File: config.mk
export PLATFORM = asap7
export DESIGN_NAME = countdown_ctrl
export DESIGN_NICKNAME = d
export VERILOG_FILES = /design/src/rtl/timer_pkg.sv /design/src/rtl/tick_prescaler.sv /design/src/rtl/countdown_ctrl.sv
export SDC_FILE = /design/constraint.sdc
export NUM_CORES = 1
export LEC_CHECK = 0
export ABC_CLOCK_PERIOD_IN_PS = 200
export BUFFER_PORTS_ARGS = -buffer_cell BUFx4_ASAP7_75t_R
export CAP_MARGIN = 20
export CORE_MARGIN = 0.5
export CORE_UTILIZATION = 50
export CORNER = BC
export DETAILED_ROUTE_END_ITERATION = 16
export PLACE_DENSITY = 0.85
export REMOVE_ABC_BUFFERS = 1
export SLEW_MARGIN = 20
export SYNTH_ARGS = -nofsm -noshare
export SYNTH_HDL_FRONTEND = slang
export SYNTH_SLANG_ARGS = --single-unit
File: constraint.sdc
# times in ps, capacitances in fF
create_clock -name clk -period 200 [get_ports clk]
set_clock_uncertainty 10 [all_clocks]
set_input_delay 30 -clock clk [delete_from_list [all_inputs] [get_ports clk]]
set_output_delay 30 -clock clk [all_outputs]
set_load 5 [all_outputs]
File: src/rtl/timer_pkg.sv
// -----------------------------------------------------------------------------
// timer_pkg
// Shared definitions for the countdown timer slice.
//   state_t          : encoded FSM states of countdown_ctrl (also the debug code
//                      driven on countdown_ctrl.state)
//   TICK_DIV_DEFAULT : default clk cycles per countdown tick
//   PW_DEFAULT       : default prescaler width (2**PW_DEFAULT >= TICK_DIV_DEFAULT)
// -----------------------------------------------------------------------------
package timer_pkg;

    typedef enum logic [2:0] {
        IDLE    = 3'd0,
        ARMED   = 3'd1,
        RUN     = 3'd2,
        PAUSED  = 3'd3,
        EXPIRED = 3'd4
    } state_t;

    localparam int TICK_DIV_DEFAULT = 100;
    localparam int PW_DEFAULT       = 7;

endpackage

File: src/rtl/tick_prescaler.sv
// -----------------------------------------------------------------------------
// tick_prescaler
// Counts 0..TICK_DIV-1 while enabled and emits a registered one-cycle wrap
// pulse in the cycle after the count passes TICK_DIV-1. When not enabled the
// count holds its value, so a paused countdown resumes mid-period.
// Ports:
//   clk    in   system clock, rising edge
//   rst    in   asynchronous active-low reset
//   enable in   advance the count this cycle
//   clear  in   force the count to 0 (wins over enable, kills any wrap)
//   wrap   out  registered one-cycle pulse after a wrap
//   count  out  current (held) count
// -----------------------------------------------------------------------------
module tick_prescaler
    import timer_pkg::*;
#(
    parameter int TICK_DIV = TICK_DIV_DEFAULT,
    parameter int PW       = PW_DEFAULT
) (
    input  logic          clk,
    input  logic          rst,
    input  logic          enable,
    input  logic          clear,
    output logic          wrap,
    output logic [PW-1:0] count
);

    localparam logic [PW-1:0] LAST = PW'(TICK_DIV - 1);

    logic [PW-1:0] count_reg, count_next;
    logic          wrap_reg, wrap_next;

    always_comb begin
        count_next = count_reg;
        wrap_next  = 1'b0;
        if (clear) begin
            count_next = '0;
        end else if (enable) begin
            if (count_reg == LAST) begin
                count_next = '0;
                wrap_next  = 1'b1;
            end else begin
                count_next = count_reg + 1'b1;
            end
        end
    end

    always_ff @(posedge clk or negedge rst) begin
        if (!rst) begin
            count_reg <= '0;
            wrap_reg  <= 1'b0;
        end else begin
            count_reg <= count_next;
            wrap_reg  <= wrap_next;
        end
    end

    assign wrap  = wrap_reg;
    assign count = count_reg;

endmodule

File: src/rtl/countdown_ctrl.sv
// -----------------------------------------------------------------------------
// countdown_ctrl
// Control stage in front of the digit chain: sequences load / start / pause /
// expiry, pulses reconfig to every digit, and feeds the prescaled borrow tick
// into the least-significant digit.
// Ports:
//   clk          in   system clock, rising edge
//   rst          in   asynchronous active-low reset
//   load         in   (re)load starting digits; level, re-pulses while held
//   start        in   start (from ARMED) or resume (from PAUSED)
//   pause        in   freeze the countdown (RUN only)
//   clear        in   return from EXPIRED to IDLE
//   preset_zero  in   presented starting digits are all zero; sampled with load
//   done_in      in   noBorrowDown of the least-significant digit
//   reconfig     out  one-cycle reload pulse to all digits
//   borrow_down  out  one-cycle tick to the least-significant digit
//   running      out  state is RUN
//   paused       out  state is PAUSED
//   expired      out  state is EXPIRED
//   expire_pulse out  one-cycle pulse on entry to EXPIRED
//   state        out  encoded FSM state (debug)
// -----------------------------------------------------------------------------
module countdown_ctrl
    import timer_pkg::*;
#(
    parameter int TICK_DIV = TICK_DIV_DEFAULT,
    parameter int PW       = PW_DEFAULT
) (
    input  logic       clk,
    input  logic       rst,
    input  logic       load,
    input  logic       start,
    input  logic       pause,
    input  logic       clear,
    input  logic       preset_zero,
    input  logic       done_in,
    output logic       reconfig,
    output logic       borrow_down,
    output logic       running,
    output logic       paused,
    output logic       expired,
    output logic       expire_pulse,
    output logic [2:0] state
);

    state_t state_reg, state_next;
    logic   zero_pending_reg, zero_pending_next;
    logic   reconfig_reg, reconfig_next;
    logic   expire_pulse_reg, expire_pulse_next;

    logic          presc_enable;
    logic          presc_clear;
    logic          presc_wrap;
    // Held count is kept on the prescaler for probing; the FSM only needs wrap.
    logic [PW-1:0] held_count_unused;

    tick_prescaler #(
        .TICK_DIV (TICK_DIV),
        .PW       (PW)
    ) u_prescaler (
        .clk    (clk),
        .rst    (rst),
        .enable (presc_enable),
        .clear  (presc_clear),
        .wrap   (presc_wrap),
        .count  (held_count_unused)
    );

    always_comb begin
        state_next        = state_reg;
        zero_pending_next = zero_pending_reg;
        presc_enable      = 1'b0;
        presc_clear       = 1'b0;

        if (load) begin
            // Load overrides everything; clearing the prescaler also kills any
            // tick due this cycle, so reconfig and borrow_down never overlap.
            state_next        = ARMED;
            zero_pending_next = preset_zero;
            presc_clear       = 1'b1;
        end else begin
            case (state_reg)
                IDLE: ;
                ARMED: begin
                    presc_clear = 1'b1;
                    if (start) begin
                        // An all-zero preset never raises done_in on its own,
                        // so expire directly without issuing a borrow.
                        state_next = zero_pending_reg ? EXPIRED : RUN;
                    end
                end
                RUN: begin
                    // Prescaler only advances when neither expiry nor pause
                    // takes effect, so a coincident wrap yields no tick.
                    if (done_in) begin
                        state_next = EXPIRED;
                    end else if (pause) begin
                        state_next = PAUSED;
                    end else begin
                        presc_enable = 1'b1;
                    end
                end
                PAUSED: begin
                    if (start && !pause) begin
                        state_next = RUN;
                    end
                end
                EXPIRED: begin
                    if (clear) begin
                        state_next = IDLE;
                    end
                end
                default: state_next = IDLE;
            endcase
        end

        reconfig_next     = load;
        expire_pulse_next = (state_next == EXPIRED) && (state_reg != EXPIRED);
    end

    always_ff @(posedge clk or negedge rst) begin
        if (!rst) begin
            state_reg        <= IDLE;
            zero_pending_reg <= 1'b0;
            reconfig_reg     <= 1'b0;
            expire_pulse_reg <= 1'b0;
        end else begin
            state_reg        <= state_next;
            zero_pending_reg <= zero_pending_next;
            reconfig_reg     <= reconfig_next;
            expire_pulse_reg <= expire_pulse_next;
        end
    end

    assign reconfig     = reconfig_reg;
    assign borrow_down  = presc_wrap;
    assign expire_pulse = expire_pulse_reg;
    assign running      = (state_reg == RUN);
    assign paused       = (state_reg == PAUSED);
    assign expired      = (state_reg == EXPIRED);
    assign state        = state_reg;

endmodule

==> run_results.csv, run 1 <==
group,metric,value,unit
clock_network,clk_path_buf_depth,2,
global_route,grt_pass1_vias,828,
timing,relSlewSlack,84.6,%
floorplanning,io_pins,17,
timing,tightest_slew,49.2,ps
floorplanning,die_area,33.7,sq um
timing,fin_crit,189,ps
cells_and_area,final_cells,155,
critical_path,crit_path_start,"state[2]",
critical_path,path_buf_inv,2,
power,leakagePower,7.55,nW
cells_and_area,final_core_util,71.1,%
critical_path,worstSetupPathType,"reg2out",
global_route,grt_overflow,0,
placed_design,port_buffers,16,
cells_and_area,largest_reg_flops,7,
synthesis,yosys_warnings,1,
status,status,"finished clean",
synthesis,syn_avg_cell_area,0.141,sq um
clock_network,root_buffer,"BUFx2",
critical_path,crit_fanout,6,
power,p_per_area,12800,nW/um^2
global_route,grtUsageTotal,8.21,%
power,sw_frac_of_total,32.7,%
critical_path,timing.rr.start,"u_prescaler.count[0]",
timing,fmax,5.30,GHz
power,ir_drop,5.13,mV
synthesis,syn_inst,82,
cells_and_area,finalNetCount,130,
detailed_routing,vias,894,
clock_network,cts_tree,"done",
cells_and_area,drive_above_1_share,40.5,%
timing,hold_violations,0,
synthesis,synth.top_cell.area_share,45.9,%
critical_path,cp_top_family,"flip-flops",
detailed_routing,antenna_left,0,
placed_design,dpl.cell_count,145,
synthesis,syn_area,11.6,sq um
power,p_comb_share,25.0,%
detailed_routing,firstDrtPassIters,4,
floorplanning,die_x,5.81,um
placed_design,dp_hpwl,153,um
critical_path,cp_slowest_cell,"DFFASRHQNx1",
detailed_routing,wl,203,um
timing,setup_ws,11.1,ps
placed_design,gp_congestion,0.514,
critical_path,worstPathRequired,160,ps
detailed_routing,routedWlPerCell,1.31,um
critical_path,cp-endpoint,"expired",
synthesis,seq_area_frac_synth,45.9,%
global_route,grt_pass1_wl,347,um
floorplanning,start_util,53.0,%
clock_network,numClockSinks,14,
cells_and_area,area_growth,34.0,%
detailed_routing,drtIter0Drc,19,
placed_design,dp_slack,21.9,ps
cells_and_area,final_common_cell,"BUFx4",
synthesis,ys_ff_latch,14,
critical_path,cp-end-kind,"output port",
clock_network,htreeDepth,1,
power,p_seq_share,36.0,%
power,p_switching,65.0,uW
critical_path,r2r_cells,4,
timing,setup_violations,0,
cells_and_area,n_antenna_cell,0,
critical_path,rrSetupSlack,18,ps
hold_path,min_path_type,"in2reg",
synthesis,ys_top_cells_by_area,"DFFASRHQNx1, INVx1, AND2x2",
detailed_routing,via_per_inst,5.77,
power,p_int,134,uW
critical_path,startpoint_type,"register",
clock_network,cts_buffers,3,
clock_network,cts_resized,0,
critical_path,reg2reg_to,"u_prescaler.count[4]",
clock_network,insertion_delay,32,ps
synthesis,yosysTopAreaCell,"DFFASRHQNx1",
floorplanning,rows,17,
clock_network,path_clk_slew,18,ps
critical_path,arrival,149,ps
global_route,grt_max_degree,12,
cells_and_area,layout_common_cells,"BUFx4, INVx1, DFFASRHQNx1, TIEHIx1, BUFx2",
timing,rsz0062_at_grt,"no",
timing,slew_viol_final,0,
run,maxCapViolations,0,
floorplanning,die_h,5.81,um
critical_path,path_depth,3,
floorplanning,core-area,21.8,sq um
power,p_clk_share,39.0,%
timing,setup_tns,0,ps
timing,fin_crit_sh,94.4,%
synthesis,yosysUniqueCellTypes,24,
critical_path,crit_path_max_incr_delay,61,ps
critical_path,crit_chain,"OR3x1, INVx1, BUFx4",
detailed_routing,drc_errors,0,
-- through the flow --
stage	hold slack (ps)	total power, mW	area, sq um
floorplan	3.10	0.101	11.8
global placement	28.6	0.119	14.6
detailed placement	28.4	0.119	14.6
CTS	4.20	0.199	15.4
global route	4.10	0.203	15.5
finish	4.97	0.199	15.5
-- power by group through the flow --
stage | Combinational, mW | Sequential, mW | Clock (mW)
final | 0.0497 | 0.0715 | 0.0775
after detailed placement | 0.0439 | 0.0751 | 0
after global routing | 0.0517 | 0.0716 | 0.0801
after global placement | 0.0435 | 0.0750 | 0
after CTS | 0.0479 | 0.0720 | 0.0786
after floorplan | 0.0260 | 0.0749 | 0
-- cells by family after synthesis --
logic type | after synthesis | share of synthesized area [%]
xor+xnor | 1 | 1.39
simple gates | 31 | 26.7
flops | 14 | 45.9
compound gates | 16 | 15.9
buf+inv | 19 | 9.71
other cells | 1 | 0.378
-- worst register-to-register path, stage by stage (launching register included) --
cell,delay (ps)
DFFASRHQNx1,54
OR2x2,26
OR5x1,45
OAI21x1,13
AND3x2,21
-- worst min-delay path by stage --
stage	startpoint	end	slack [ps]	cells past startpoint
finish	load	reconfig	5	2
global placement	load	reconfig	29	1
floorplan	rst	expire_pulse	3	0
global route	load	reconfig	4	2
detailed placement	load	reconfig	28	1
CTS	load	reconfig	4	2
-- final cells by class --
cell class / instances / area, sq um
clock buffers: 4 / 0.394
fillers: 123 / 6.31
inverters: 17 / 0.831
multi-input cells: 48 / 5.09
flip-flops and latches: 14 / 5.31
well taps: 34 / 0.991
tie cells: 14 / 0.612
repair buffers: 24 / 2.27
-- routing by layer --
metal	vias up	wire (um)	GRT usage, %
M1	347	-	-
M6	0	0	0
M4	13	21	1.75
M5	0	6	3.74
M2	466	68	19.2
M3	68	106	16.0
M7	-	0	0
-- cell usage after synthesis --
| master | count |
|---|---|
| AO32x1 | 3 |
| TIEHIx1 | 1 |
| OR2x2 | 2 |
| AND5x2 | 1 |
| OAI21x1 | 3 |
| INVx1 | 14 |
| NOR2x1 | 2 |
| AND3x2 | 1 |
| NAND2x1 | 2 |
| OA31x2 | 1 |
| BUFx6f | 2 |
| AND5x1 | 1 |
| AND4x1 | 2 |
| OA211x2 | 3 |
| DFFASRHQNx1 | 14 |
| OR5x1 | 2 |
| AO21x1 | 3 |
| XNOR2x2 | 1 |
| INVx3 | 3 |
| AND3x1 | 5 |
| AND2x2 | 6 |
| OA21x2 | 3 |
| OR3x1 | 4 |
| OR4x1 | 3 |
-- timing repair --
action | CTS | global route
setup buffers | 1 | 1
endpoints found under the setup margin | 1 | 1
hold buffers | 4 | 0
hold endpoints to repair | 15 | 0
pin swaps | 0 | 0
(Power assumes the default switching activity.)
==> run 2, diff against run 1 <==
--- a/config.mk
+++ b/config.mk
@@ -12,6 +12,7 @@
 export CORE_UTILIZATION = 50
 export CORNER = BC
 export DETAILED_ROUTE_END_ITERATION = 16
+export GPL_TIMING_DRIVEN = 0
 export PLACE_DENSITY = 0.85
 export REMOVE_ABC_BUFFERS = 1
 export SLEW_MARGIN = 20
==> run 2 against run 1 <==
  * The flow now finishes with violations (hold timing)
  * Largest cell class unchanged
  * Critical path depth increased by 1
  * Maximum frequency fell by 1.9%
  * Core utilization fell by 0.67 points
  * Design area shrank 0.94%
  * Final cell count decreased by 0.65%
  * Sequential cell count is the same
  * Sequential share of layout area is 0.33 points higher
  * Total power decreased by 12%
==> run_results.csv, run 2 (same netlist as run 1, synthesis figures left out) <==
group,metric,value,unit
status,status,"finished with violations",
status,violations,"hold timing",
cells_and_area,layout_common_cells,"BUFx4, INVx1, DFFASRHQNx1, TIEHIx1",
cells_and_area,final_cells,154,
detailed_routing,drtIter0Drc,3,
critical_path,worstSetupPathType,"reg2out",
critical_path,arrival,152,ps
floorplanning,start_util,53.0,%
placed_design,dp_slack,22.3,ps
detailed_routing,wl_m2,68,um
critical_path,startpoint_type,"register",
critical_path,crit_path_max_incr_delay,56,ps
critical_path,crit_chain,"INVx3, OR3x1, INVx1, BUFx4",
cells_and_area,area_growth,32.8,%
timing,setup_tns,0,ps
cells_and_area,finalNetCount,130,
detailed_routing,via_per_inst,5.73,
cells_and_area,largest_reg_flops,7,
clock_network,clk_path_buf_depth,2,
timing,tightest_slew,40.0,ps
floorplanning,die_area,33.7,sq um
placed_design,dp_hpwl,143,um
timing,rsz0062_at_grt,"no",
detailed_routing,drc_errors,0,
timing,hold_violations,2,
critical_path,cp-end-kind,"output port",
floorplanning,io_pins,17,
power,p_per_area,11300,nW/um^2
critical_path,cp_slowest_cell,"DFFASRHQNx1",
timing,slew_viol_final,0,
detailed_routing,vias,882,
floorplanning,die_h,5.81,um
global_route,grt_overflow,0,
placed_design,dpl.cell_count,143,
detailed_routing,firstDrtPassIters,2,
detailed_routing,route.m3.wl,104,um
floorplanning,rows,17,
timing,fin_crit,192,ps
power,leakagePower,7.60,nW
detailed_routing,wl_m4,18,um
cells_and_area,drive_above_1_share,40.0,%
clock_network,root_buffer,"BUFx2",
global_route,grt_max_degree,15,
timing,setup_ws,7.54,ps
placed_design,gp_congestion,0.494,
clock_network,htreeDepth,1,
critical_path,cp_top_family,"flip-flops",
cells_and_area,final_core_util,70.4,%
timing,hold_slack,-0.0291,ps
detailed_routing,antenna_left,0,
clock_network,cts_tree,"done",
floorplanning,die_x,5.81,um
cells_and_area,n_antenna_cell,0,
clock_network,insertion_delay,31,ps
clock_network,cts_buffers,3,
critical_path,path_buf_inv,3,
clock_network,path_clk_slew,17,ps
timing,relSlewSlack,87.5,%
floorplanning,core-area,21.8,sq um
detailed_routing,routedWlPerCell,1.28,um
hold_path,min_path_type,"in2async",
clock_network,numClockSinks,14,
power,ir_drop,4.13,mV
global_route,grtUsageTotal,7.86,%
global_route,grt_pass1_wl,335,um
critical_path,worstPathRequired,160,ps
timing,fmax,5.20,GHz
timing,fin_crit_sh,96.2,%
placed_design,port_buffers,16,
cells_and_area,final_common_cell,"BUFx4",
critical_path,crit_fanout,5,
detailed_routing,wl,197,um
global_route,grt_pass1_vias,839,
timing,setup_violations,0,
run,maxCapViolations,0,
==> run 2: cell types whose count changed in the layout (fill, tap and decap cells not counted) <==
cell	previous run	this run
BUFx8	1	0
BUFx3	4	6
BUFx2	7	5
==> run 2: area by class of cell <==
| type | instances | area (sq um) |
|---|---|---|
| Clock buffer | 3 | 0.219 |
| Fill cell | 118 | 6.46 |
| Inverter | 17 | 0.831 |
| Multi-Input combinational cell | 48 | 5.09 |
| Sequential cell | 14 | 5.31 |
| Tap cell | 34 | 0.991 |
| Tie cell | 14 | 0.612 |
| Timing Repair Buffer | 24 | 2.30 |
==> run 2: metrics by stage <==
stage,power (mW),cell area (sq um)
finish,0.174,15.4
global route,0.179,15.4
CTS,0.170,14.9
detailed placement,0.118,14.5
global placement,0.117,14.5
floorplan,0.101,11.8
==> run 2: per-layer routing <==
metal,GRT usage (%),part of all wire [%],vias up
M7,0,0,-
M6,0,0,0
M5,2.58,2.5,0
M4,2.25,9.1,10
M3,17.7,53,70
M2,15.7,35,456
M1,-,-,346
==> run 2: timing repair <==
| item | in CTS | in global routing |
|---|---|---|
| endpoints found under the hold margin | 15 | 0 |
| hold buffers | 2 | 0 |
| pin swaps | 0 | 0 |
| setup buffers | 1 | 5 |
| endpoints found under the setup margin | 1 | 1 |
| resized for setup | 0 | 0 |
==> run 2: final timing paths <==
check,startpoint,endpoint,slack (ps),depth (start not counted)
worst max register to register,u_prescaler.count[0],u_prescaler.count[4],19,4
worst min-delay path,rst,u_prescaler.count[1],-0.03,2
max in group asynchronous,rst,expire_pulse,167,2
min in group clk,load,reconfig,6,2
worst min register to register,u_prescaler.count[1],u_prescaler.count[1],41,2
worst max-delay path,state[1],expired,8,4
==> run 2: power breakdown <==
group | total [mW] | internal [mW] | switching (mW) | leakage (nW)
registers | 0.0717 | 0.0685 | 0.00319 | 1.46
clock network | 0.0521 | 0.0204 | 0.0317 | 0.130
logic | 0.0504 | 0.0233 | 0.0271 | 6.01
==> run 3, diff against run 2 <==
--- a/config.mk
+++ b/config.mk
@@ -13,6 +13,7 @@
 export CORNER = BC
 export DETAILED_ROUTE_END_ITERATION = 16
 export GPL_TIMING_DRIVEN = 0
+export HOLD_SLACK_MARGIN = 3.0
 export PLACE_DENSITY = 0.85
 export REMOVE_ABC_BUFFERS = 1
 export SLEW_MARGIN = 20
==> run 3 against run 2 <==
  * The flow now finishes without violations
  * Final cell count did not move
  * Worst hold slack improved by 7.2 ps
  * Register-to-register slack barely moved
  * First-iteration DRC count did not move
  * Global-route usage barely moved
  * Largest power group unchanged
  * Clock power fell by 2%
  * Die area did not move
  * Combinational power barely moved
  * Count of clock-buffer cells in the layout did not move
  * Largest cell class unchanged
==> run_results.csv, run 3 (same netlist as run 1, synthesis figures left out) <==
group,metric,value,unit
status,status,"finished clean",
power,leakagePower,7.50,nW
critical_path,rrSetupSlack,19,ps
clock_network,htreeDepth,1,
detailed_routing,drc_errors,0,
cells_and_area,nFillCells,112,
detailed_routing,via_per_inst,5.58,
power,p_comb_share,29.1,%
power,p_per_area,11300,nW/um^2
floorplanning,rows,17,
floorplanning,die_area,33.7,sq um
detailed_routing,drtIter0Drc,3,
timing,fin_crit,191,ps
critical_path,timing.rr.start,"u_prescaler.count[0]",
global_route,grt_max_degree,15,
cells_and_area,n_antenna_cell,0,
global_route,grt_overflow,0,
critical_path,r2r_cells,4,
timing,fmax,5.23,GHz
clock_network,clk_path_buf_depth,2,
cells_and_area,area_growth,32.7,%
hold_path,holdPathEnd,"reconfig",
placed_design,port_buffers,16,
power,p_seq_share,41.4,%
cells_and_area,layout_common_cells,"BUFx4, INVx1, DFFASRHQNx1, TIEHIx1",
clock_network,insertion_delay,30,ps
cells_and_area,finalNetCount,130,
hold_path,hold_path_depth,2,
placed_design,dp_slack,22.3,ps
detailed_routing,firstDrtPassIters,2,
global_route,grt_pass1_vias,846,
timing,hold_violations,0,
detailed_routing,routedWlPerCell,1.27,um
power,p_switching,60.9,uW
critical_path,startpoint_type,"register",
clock_network,numClockSinks,14,
timing,tightest_slew,44.9,ps
cells_and_area,final_core_util,70.3,%
cells_and_area,drive_above_1_share,40.0,%
timing,setup_violations,0,
global_route,grt_pass1_wl,334,um
clock_network,path_clk_slew,17,ps
power,sw_frac_of_total,35.2,%
timing,relSlewSlack,86.0,%
floorplanning,io_pins,17,
critical_path,crit_fanout,5,
floorplanning,core-area,21.8,sq um
placed_design,gp_congestion,0.494,
critical_path,arrival,151,ps
floorplanning,start_util,53.0,%
critical_path,worstPathRequired,160,ps
detailed_routing,wl,195,um
clock_network,cts_tree,"done",
global_route,grtUsageTotal,7.83,%
detailed_routing,antenna_left,0,
clock_network,cts_buffers,3,
critical_path,worstSetupPathType,"reg2out",
timing,fin_crit_sh,95.5,%
hold_path,min_path_type,"in2reg",
timing,slew_viol_final,0,
cells_and_area,final_cells,154,
run,maxCapViolations,0,
clock_network,root_buffer,"BUFx2",
placed_design,dp_hpwl,143,um
floorplanning,die_x,5.81,um
power,ir_drop,4.21,mV
floorplanning,die_h,5.81,um
timing,setup_ws,8.95,ps
critical_path,reg2reg_to,"u_prescaler.count[4]",
cells_and_area,final_common_cell,"BUFx4",
timing,setup_tns,0,ps
timing,rsz0062_at_grt,"no",
power,p_int,112,uW
power,p_clk_share,29.5,%
hold_path,worstHoldStart,"load",
power,p_total,173,uW
placed_design,dpl.cell_count,143,
detailed_routing,vias,859,
critical_path,cp-end-kind,"output port",
cells_and_area,largest_reg_flops,7,
-- run 3: cell count changes in the layout (fill, tap and decap cells not counted) --
| cell | previous run | this run |
|---|---|---|
| BUFx2 | 5 | 6 |
| BUFx3 | 6 | 5 |
-- run 3: what timing repair did --
item / in CTS / in global routing
setup buffers: 1 / 4
gates resized for setup: 0 / 0
endpoints found under the hold margin: 15 / 0
hold buffers: 3 / 0
endpoints found under the setup margin: 1 / 1
-- run 3: critical path, stage by stage, from the launching register on --
cell and delay [ps]:
DFFASRHQNx1 56, INVx3 12, OR3x1 23, INVx1 7, BUFx4 21
-- run 3: worst max path at each step --
stage	startpoint	end	slack, ps
after floorplan	state[1]	u_prescaler.count[5]	23
after global placement	state[1]	u_prescaler.count[5]	24
after detailed placement	u_prescaler.count[0]	u_prescaler.count[4]	22
after CTS	state[1]	expired	4
after global routing	state[1]	expired	4
final	state[1]	expired	9
-- run 3: metrics by stage --
stage          cell area, sq um  hold slack [ps]
6_report                   15.3             7.19
5_1_grt                    15.3             6.13
4_1_cts                    15.0             5.96
3_5_place_dp               14.5             28.6
3_3_place_gp               14.5             28.5
2_1_floorplan              11.8             3.10
-- run 3: power by group through the flow --
| stage | clock network (mW) | logic (mW) | registers (mW) |
|---|---|---|---|
| floorplan | 0 | 0.0260 | 0.0749 |
| global placement | 0 | 0.0420 | 0.0754 |
| detailed placement | 0 | 0.0421 | 0.0754 |
| CTS | 0.0521 | 0.0457 | 0.0724 |
| global route | 0.0550 | 0.0521 | 0.0717 |
| finish | 0.0511 | 0.0503 | 0.0716 |
-- run 3: layout make-up --
cell class	instances	area, sq um	share of cell area, %
clock buffer	3	0.219	1.43
timing repair buffer	24	2.29	14.9
multi-input combinational	48	5.09	33.2
tie	14	0.612	3.99
inverter	17	0.831	5.42
tap	34	0.991	6.46
sequential	14	5.31	34.6
-- run 3: per-layer routing --
layer / routed length, um / global-route usage, %
M2: 70 / 15.5
M3: 104 / 17.8
M4: 14 / 2.25
M5: 4 / 2.58
M6: 0 / 0
M7: 0 / 0
